--- config.mk ---
export PLATFORM = ihp-sg13g2
export DESIGN_NAME = branch_unit
export DESIGN_NICKNAME = d
export VERILOG_FILES = /design/src/rtl/branch_unit.sv
export SDC_FILE = /design/constraint.sdc
export NUM_CORES = 1
export LEC_CHECK = 0
export BUFFER_PORTS_ARGS = -buffer_cell sg13g2_buf_2
export CAP_MARGIN = 10
export CORE_UTILIZATION = 59
export CTS_CLUSTER_DIAMETER = 120
export DETAILED_ROUTE_END_ITERATION = 16
export HOLD_SLACK_MARGIN = 0.08
export PLACE_DENSITY = 0.87
export SYNTH_ARGS = -nofsm -noshare
export SYNTH_HDL_FRONTEND = slang
export SYNTH_SLANG_ARGS = --single-unit
--- constraint.sdc ---
create_clock -name i_CLK -period 2.4 [get_ports i_CLK]
set_input_delay 0.36 -clock i_CLK [delete_from_list [all_inputs] [get_ports i_CLK]]
set_output_delay 0.36 -clock i_CLK [all_outputs]
set_load 0.02 [all_outputs]
--- src/rtl/branch_unit.sv ---
// LC-3 style BR evaluator: latches IR/NZP/PC on Start, then EVAL -> ADD -> WRITE,
// producing BEN, the branch target, a PC-load strobe and a taken-branch counter.
module branch_unit #(
   parameter int CNT_W = 16
) (
   input  logic             i_CLK,
   input  logic             i_RST_n,
   input  logic             i_Start,
   input  logic             i_LD_BEN,
   input  logic [15:0]      i_IR,
   input  logic [2:0]       i_NZP,
   input  logic [15:0]      i_PC,
   input  logic             i_Clr_Cnt,
   output logic             o_BEN,
   output logic [15:0]      o_Target,
   output logic             o_LD_PC,
   output logic             o_Busy,
   output logic             o_Done,
   output logic [CNT_W-1:0] o_Taken_Cnt,
   output logic [1:0]       o_State
);

   typedef enum logic [1:0] {
      IDLE  = 2'd0,
      EVAL  = 2'd1,
      ADD   = 2'd2,
      WRITE = 2'd3
   } state_t;

   state_t      state;
   logic [15:0] ir_q;
   logic [15:0] pc_q;
   logic [2:0]  nzp_q;
   logic [15:0] offset_sext;

   assign offset_sext = {{7{ir_q[8]}}, ir_q[8:0]};
   assign o_State     = state;

   // Handshake: i_Start is a one-cycle request taken only in IDLE (o_Busy=0);
   // completion is the single-cycle o_Done in WRITE, with o_LD_PC = o_BEN alongside.
   always_ff @(posedge i_CLK or negedge i_RST_n) begin
      if (!i_RST_n) begin
         state    <= IDLE;
         ir_q     <= 16'h0000;
         pc_q     <= 16'h0000;
         nzp_q    <= 3'b000;
         o_BEN    <= 1'b0;
         o_Target <= 16'h0000;
         o_LD_PC  <= 1'b0;
         o_Done   <= 1'b0;
         o_Busy   <= 1'b0;
      end else begin
         case (state)
            IDLE: begin
               if (i_Start) begin
                  ir_q   <= i_IR;
                  nzp_q  <= i_NZP;
                  pc_q   <= i_PC;
                  o_Busy <= 1'b1;
                  state  <= EVAL;
               end else if (i_LD_BEN) begin
                  o_BEN <= |(i_IR[11:9] & i_NZP);
               end
            end
            EVAL: begin
               o_BEN <= |(ir_q[11:9] & nzp_q);
               state <= ADD;
            end
            ADD: begin
               // Strobes are registered on entry to WRITE so they are high only there.
               o_Target <= pc_q + offset_sext;
               o_LD_PC  <= o_BEN;
               o_Done   <= 1'b1;
               state    <= WRITE;
            end
            WRITE: begin
               o_LD_PC <= 1'b0;
               o_Done  <= 1'b0;
               o_Busy  <= 1'b0;
               state   <= IDLE;
            end
            default: state <= IDLE;
         endcase
      end
   end

   always_ff @(posedge i_CLK or negedge i_RST_n) begin
      if (!i_RST_n) begin
         o_Taken_Cnt <= '0;
      end else if (i_Clr_Cnt) begin
         o_Taken_Cnt <= '0;
      end else if (state == WRITE && o_BEN && o_Taken_Cnt != '1) begin
         o_Taken_Cnt <= o_Taken_Cnt + {{(CNT_W-1){1'b0}}, 1'b1};
      end
   end

endmodule

==> results_tabular.tex, run 1 <==
\begin{tabular}{lr}
\hline
Metric & Value \\
\hline
\multicolumn{2}{l}{\textbf{Layout}} \\
Layout overhead on the synthesized area & 19.6\% \\
Final nets & 469 \\
Final instance area & 7330 um2 \\
Share of post-route cells with drive strength above 1 & 22.4\% \\
ANT cells & 0 \\
\multicolumn{2}{l}{\textbf{Clock tree}} \\
Number of cells upsized or downsized after cts & 0 \\
Number of CTS-inserted buffers & 17 \\
TritonCTS Sinks & 69 \\
Number of buffers between clock root and the deepest sink & 2 \\
Skew-Pair Late Insertion Delay & 0.33 ns \\
CTS tree & done \\
CTS hold repair buffers & 0 \\
CTS root buf & buf\_4 \\
Post-CTS setup buffers & 0 \\
\# H-tree levels & 4 \\
Reg clk slew, reported paths & 0.04 ns \\
\multicolumn{2}{l}{\textbf{Floorplanning}} \\
Floorplan core area & 9950 um2 \\
Floorplan row count & 26 \\
Initial core utilization & 61.6\% \\
Die H & 137 um \\
Die Area & 18700 um2 \\
Tap cell count & 0 \\
I/O pin total & 78 \\
Die X & 137 um \\
\multicolumn{2}{l}{\textbf{Place}} \\
Count of buffers inserted at the top-level ports & 73 \\
Placed inst area & 6880 um2 \\
Placer's final routability congestion estimate & 0.550 \\
Placed wire-length estimate after detailed placement & 8180 um \\
\multicolumn{2}{l}{\textbf{Routing}} \\
Post-route DRC & 0 \\
Routed WL & 10500 um \\
Remaining antenna violation count & 0 \\
Starting DRC count in detailed routing & 174 \\
Routed via count & 2551 \\
Routed length per instance & 23.9 um \\
Drt first pass iters & 4 \\
Detail-routed via count per cell & 5.82 \\
\multicolumn{2}{l}{\textbf{Critical path}} \\
Setup crit start kind & register \\
Crit Path Max Fanout & 7 \\
Reg2reg start & pc\_q[1] \\
Kind of critical path & reg2reg \\
Data arrival, critical path & 2.28 ns \\
Capturing element type of the critical path & register \\
Worst Path Required & 2.61 ns \\
Launching element of the worst setup path & pc\_q[1] \\
\multicolumn{2}{l}{\textbf{Logic synthesis}} \\
Yosys cell types & 28 \\
Seq/Total Area, Yosys & 55.2\% \\
Most frequent cells after synthesis & dfrbpq\_1, nand2\_1, nor2\_1 \\
Synth Register Bits & 69 \\
Top cells by area in the synthesized netlist & dfrbpq\_1, mux2\_1, xnor2\_1 \\
Post-synthesis cell area & 6130 um2 \\
Syn nets & 364 \\
Leading register cell type out of synthesis & dfrbpq\_1 \\
Most frequently used cell type in the post-synthesis netlist & dfrbpq\_1 \\
Share of Yosys cell area claimed by the top area cell type & 55.2\% \\
Total number of yosys warnings & 1 \\
Most area-hungry cell type in the Yosys netlist & dfrbpq\_1 \\
Post-synthesis instance total & 324 \\
Syn avg cell area & 18.9 um2 \\
\multicolumn{2}{l}{\textbf{Timing}} \\
Fmax & 0.481 GHz \\
Remaining max-slew budget at the tightest pin & 76.3\% \\
Pins over their fanout limit & 1 \\
Final slew viol count & 0 \\
Final Critical Period & 2.08 ns \\
Number of failing hold endpoints at the final stage & 0 \\
Setup TNS & 0 ns \\
Setup repair after global routing missed its margin & no \\
Share of the clock period used by the worst path after layout & 86.6\% \\
Pin slew with the least headroom to its limit & 0.594 ns \\
Final Skew & 0.00456 ns \\
Final count of negative-setup-slack endpoints & 0 \\
\multicolumn{2}{l}{\textbf{Global route}} \\
Metal4 usage in global routing & 0.196\% \\
Fraction of Metal3 tracks used by global routing & 11.8\% \\
Wire length of the first global-routing pass & 17000 um \\
Most crowded layer after global routing & Metal2 \\
GRT Overall Usage & 7.93\% \\
Grt Metal2 use & 21.0\% \\
GRT Residual Overflow & 0 \\
Antenna violations before repair & 0 \\
Via count of the first global-routing pass & 2687 \\
Maximum number of pins on one net before global-route repair & 17 \\
\multicolumn{2}{l}{\textbf{Status}} \\
Outcome & finished, violations left \\
Violations in the final reports & fanout limit \\
\multicolumn{2}{l}{\textbf{Power}} \\
Cell Pwr Density & 645 nW/um2 \\
Combinational Power Share & 30.8\% \\
Leakage component of the power & 0.216 uW \\
Internal power of the cells & 3430 uW \\
Power dissipated by switching net loads & 1300 uW \\
Worst ir drop on vdd & 8.64 mV \\
Switching share of power & 27.6\% \\
Sequential fraction of design power & 51.5\% \\
Clock group share of total power & 17.7\% \\
\multicolumn{2}{l}{\textbf{Hold path}} \\
Class of the most critical hold timing path & in2reg \\
Startpoint of the tightest hold check path & i\_Clr\_Cnt \\
\multicolumn{2}{l}{\textbf{Run}} \\
Max-cap violations & 0 \\
\hline
\end{tabular}
==> final timing paths <==
kind / endpoint / slack, ns / cells past startpoint
worst max-delay path: o_Target[10] / 0.32 / 10
worst min-delay path: o_Taken_Cnt[2] / 0.18 / 2
worst max register to register: o_Target[10] / 0.32 / 10
worst min register to register: o_Target[3] / 0.28 / 2
max in group asynchronous: o_State[1] / 1.57 / 3
min in group asynchronous: o_Taken_Cnt[3] / 0.27 / 1
==> final cells by class <==
type	instances	area, um2
clock buffers	17	392
clock inverters	11	59.9
fillers	430	2620
inverters	12	65.3
multi-input cells	233	2600
flip-flops and latches	69	3380
repair buffers	96	831
==> cells by family (layout without fill, tap and decap cells) <==
| family | count (synthesis) | after routing | share of synthesized area [%] |
|---|---|---|---|
| buffers and inverters | 22 | 136 | 2.37 |
| AO/OA/AOI/OAI | 46 | 46 | 7.22 |
| multiplexers | 35 | 35 | 10.5 |
| flip-flops | 69 | 69 | 55.2 |
| XOR/XNOR | 37 | 37 | 8.76 |
| AND/OR/NAND/NOR | 115 | 115 | 16.0 |
==> power by group through the flow <==
| stage | registers, uW | clock network, uW | logic, uW |
|---|---|---|---|
| floorplan | 2490 | 0 | 1010 |
| global placement | 2430 | 0 | 1410 |
| detailed placement | 2450 | 0 | 1460 |
| CTS | 2440 | 853 | 1460 |
| global route | 2490 | 905 | 1610 |
| finish | 2440 | 840 | 1460 |
==> flip-flops by register name, summed over array words and instances (netlist names) <==
register,count
o_Target,16
o_State,2
pc_q,16
ir_q,12
o_Taken_Cnt,16
nzp_q,3
o_Busy,1
o_BEN,1
o_LD_PC,1
o_Done,1
==> worst max-delay path: stages, from the launching register on <==
cell and delay (ns):
dfrbpq_1 0.21, or2_1 0.12, a221oi_1 0.22, o21ai_1 0.16, nand4_1 0.07, nand4_1 0.23
o21ai_1 0.28, buf_1 0.24, mux2_2 0.23, xnor2_1 0.10, o21ai_1 0.09
==> metrics by stage <==
stage	hold slack, ns	util (%)	power [uW]	std cells	worst slack (ns)
after floorplan	0.299	-	3500	324	0.778
after global placement	0.269	69.1	3840	410	0.495
after detailed placement	0.275	69.1	3910	410	0.373
after CTS	0.172	73.7	4760	438	0.335
after global routing	0.160	73.7	5000	438	0.121
final	0.184	73.7	4730	438	0.321
==> cell usage in the layout, fill, tap and decap left out, types with 3 or more instances in the layout <==
cell type,n
nor2b_1,3
xnor2_1,26
mux2_1,31
a21oi_1,9
nor4_1,4
nor2_1,32
xor2_1,11
nor3_1,6
a22oi_1,4
or2_1,3
nand4_1,8
buf_8,16
dfrbpq_1,69
nand3_1,8
and2_1,7
mux2_2,4
buf_1,22
o21ai_1,29
buf_2,74
nand2b_1,3
nand2_1,33
inv_1,23
==> metal layers <==
metal,wire length (um),part of all wire (%)
Metal4,188,1.8
Metal3,4450,43
Metal5,0,0
Metal2,5810,56
Power figures use the tool's default switching activity.
==> run 2: changes to the inputs <==
PLACE_DENSITY = default   (was 0.87)
PLACE_DENSITY_LB_ADDON = 0.08   (was default)
==> results_tabular.tex, run 2 (same netlist as run 1, synthesis figures left out) <==
\begin{tabular}{lr}
\hline
Metric & Value \\
\hline
\multicolumn{2}{l}{\textbf{Place}} \\
Placed wire-length estimate after detailed placement & 7940 um (-2.9\%) \\
Placed inst area & 6900 um2 (+0.34\%) \\
Placer's final routability congestion estimate & 0.523 (-4.9\%) \\
Count of buffers inserted at the top-level ports & 73 (unchanged) \\
\multicolumn{2}{l}{\textbf{Timing}} \\
Final Critical Period & 2.00 ns (-0.0822 ns) \\
Hold slack & 0.183 ns (-0.00155 ns) \\
Final count of negative-setup-slack endpoints & 0 (unchanged) \\
Final Skew & 0.00185 ns (-0.00271 ns) \\
Setup TNS & 0 ns (unchanged) \\
Number of failing hold endpoints at the final stage & 0 (unchanged) \\
Final slew viol count & 0 (unchanged) \\
Fmax & 0.501 GHz (+4.1\%) \\
Share of the clock period used by the worst path after layout & 83.2\% (-3.4 points) \\
Pins over their fanout limit & 1 (unchanged) \\
Remaining max-slew budget at the tightest pin & 80.1\% (+3.8 points) \\
Setup repair after global routing missed its margin & no \\
Pin slew with the least headroom to its limit & 0.500 ns (-0.0943 ns) \\
\multicolumn{2}{l}{\textbf{Routing}} \\
Metal4 wire len & 201 um (+6.9\%) \\
Routed length per instance & 22.8 um (-4.3\%) \\
Routed via count & 2468 (-3.3\%) \\
Metal2 WL & 5490 um (-5.5\%) \\
Routed wl Metal3 & 4360 um (-2.1\%) \\
Post-route DRC & 0 (unchanged) \\
Routed WL & 10100 um (-3.7\%) \\
Remaining antenna violation count & 0 (unchanged) \\
Detail-routed via count per cell & 5.60 (-3.9\%) \\
Starting DRC count in detailed routing & 168 (-3.4\%) \\
Drt first pass iters & 4 (unchanged) \\
\multicolumn{2}{l}{\textbf{Power}} \\
Worst ir drop on vdd & 7.91 mV (-8.4\%) \\
Cell Pwr Density & 638 nW/um2 (-1.1\%) \\
Switching share of power & 26.9\% (-0.64 points) \\
Combinational Power Share & 30.6\% (-0.2 points) \\
Total Power & 4690 uW (-0.80\%) \\
Internal power of the cells & 3430 uW (about the same) \\
Power dissipated by switching net loads & 1260 uW (-3.1\%) \\
Clock group share of total power & 17.5\% (-0.2 points) \\
Sequential fraction of design power & 51.9\% (+0.4 points) \\
Leakage component of the power & 0.213 uW (-1.3\%) \\
\multicolumn{2}{l}{\textbf{Run}} \\
Max-cap violations & 0 (unchanged) \\
\multicolumn{2}{l}{\textbf{Global route}} \\
Antenna violations before repair & 0 (unchanged) \\
Wire length of the first global-routing pass & 16400 um (-3.8\%) \\
Grt Metal2 use & 19.8\% (-1.1 points) \\
Maximum number of pins on one net before global-route repair & 17 (unchanged) \\
Fraction of Metal3 tracks used by global routing & 11.7\% (-0.055 points) \\
GRT Residual Overflow & 0 (unchanged) \\
GRT Overall Usage & 7.63\% (-0.30 points) \\
Via count of the first global-routing pass & 2677 (-0.37\%) \\
Most crowded layer after global routing & Metal2 \\
Metal4 usage in global routing & 0\% (-0.20 points) \\
\multicolumn{2}{l}{\textbf{Clock tree}} \\
Number of cells upsized or downsized after cts & 0 (unchanged) \\
\# H-tree levels & 4 (unchanged) \\
Skew-Pair Late Insertion Delay & 0.32 ns (about the same) \\
Reg clk slew, reported paths & 0.03 ns (about the same) \\
Number of buffers between clock root and the deepest sink & 2 (unchanged) \\
Post-CTS setup buffers & 0 (unchanged) \\
CTS tree & done \\
CTS root buf & buf\_4 \\
TritonCTS Sinks & 69 (unchanged) \\
Number of CTS-inserted buffers & 17 (unchanged) \\
CTS hold repair buffers & 0 (unchanged) \\
\multicolumn{2}{l}{\textbf{Layout}} \\
Filler Cell Count & 426 (-0.93\%) \\
Largest registers ranked by flip-flop count & o\_Taken\_Cnt (16), o\_Target (16), pc\_q (16) \\
Leading cell types in the layout, fill and taps excluded & buf\_2, dfrbpq\_1, nand2\_1 \\
ANT cells & 0 (unchanged) \\
Layout overhead on the synthesized area & 20.0\% \\
Final instance area & 7360 um2 (+0.32\%) \\
Commonest non-fill, non-tap cell in the layout & buf\_2 \\
Final nets & 472 (+0.64\%) \\
Share of post-route cells with drive strength above 1 & 22.4\% (+0.075 points) \\
\multicolumn{2}{l}{\textbf{Critical path}} \\
Capturing element type of the critical path & register \\
Worst Path Required & 2.60 ns (about the same) \\
Crit Path Max Fanout & 8 (+1) \\
Kind of critical path & reg2reg \\
Setup crit start kind & register \\
Data arrival, critical path & 2.19 ns (-0.09 ns) \\
\multicolumn{2}{l}{\textbf{Floorplanning}} \\
Tap cell count & 0 (unchanged) \\
Initial core utilization & 61.6\% (unchanged) \\
Die H & 137 um (unchanged) \\
Die X & 137 um (unchanged) \\
Die Area & 18700 um2 (unchanged) \\
Floorplan core area & 9950 um2 (unchanged) \\
Floorplan row count & 26 (unchanged) \\
I/O pin total & 78 (unchanged) \\
\multicolumn{2}{l}{\textbf{Hold path}} \\
Class of the most critical hold timing path & in2reg \\
\multicolumn{2}{l}{\textbf{Status}} \\
Outcome & finished, violations left \\
Violations in the final reports & fanout limit \\
\hline
\end{tabular}
## run 2: layout make-up
type / count / area (um2) / share of cell area (%)
Sequential cell: 69 / 3380 / 46.0
Inverter: 12 / 65.3 / 0.888
Clock buffer: 17 / 392 / 5.33
Timing Repair Buffer: 99 / 855 / 11.6
Clock inverter: 11 / 59.9 / 0.814
Multi-Input combinational cell: 233 / 2600 / 35.4
## run 2: per-stage QoR
step	util, %	setup slack, ns	cells
after floorplan	-	0.778	324
after global routing	73.9	0.238	441
after CTS	73.9	0.404	441
after global placement	69.4	0.508	413
final	73.9	0.403	441
after detailed placement	69.4	0.450	413
## run 2: routing by layer
layer,vias to the layer above,share of wire [%]
Metal1,1384,-
Metal2,1037,55
Metal3,45,43
Metal4,2,2.0
Metal5,-,0.16
## run 2: path summary, 6_finish.rpt
path	from	end	slack, ns	cells past startpoint
hold / removal	i_Clr_Cnt	o_Taken_Cnt[11]	0.18	2
setup / recovery	ir_q[1]	o_Target[10]	0.40	10
max in group asynchronous	i_RST_n	o_Target[7]	1.47	4
hold reg to reg	o_Target[9]	o_Target[9]	0.28	2
min in group asynchronous	i_RST_n	o_Taken_Cnt[3]	0.24	1
setup reg to reg	ir_q[1]	o_Target[10]	0.40	10
## run 2: power by group through the flow
stage	clock network [uW]	logic, uW	registers (uW)
after global placement	0	1410	2440
after detailed placement	0	1440	2450
after global routing	892	1600	2490
after CTS	839	1450	2440
after floorplan	0	1010	2490
final	822	1430	2440
## run 2: critical path: stages, from the launching register on
cell      delay, ns
dfrbpq_1       0.20
or2_1          0.13
a221oi_1       0.21
o21ai_1        0.15
nand4_1        0.08
nand4_1        0.24
o21ai_1        0.21
buf_1          0.24
mux2_2         0.23
xnor2_1        0.10
o21ai_1        0.09
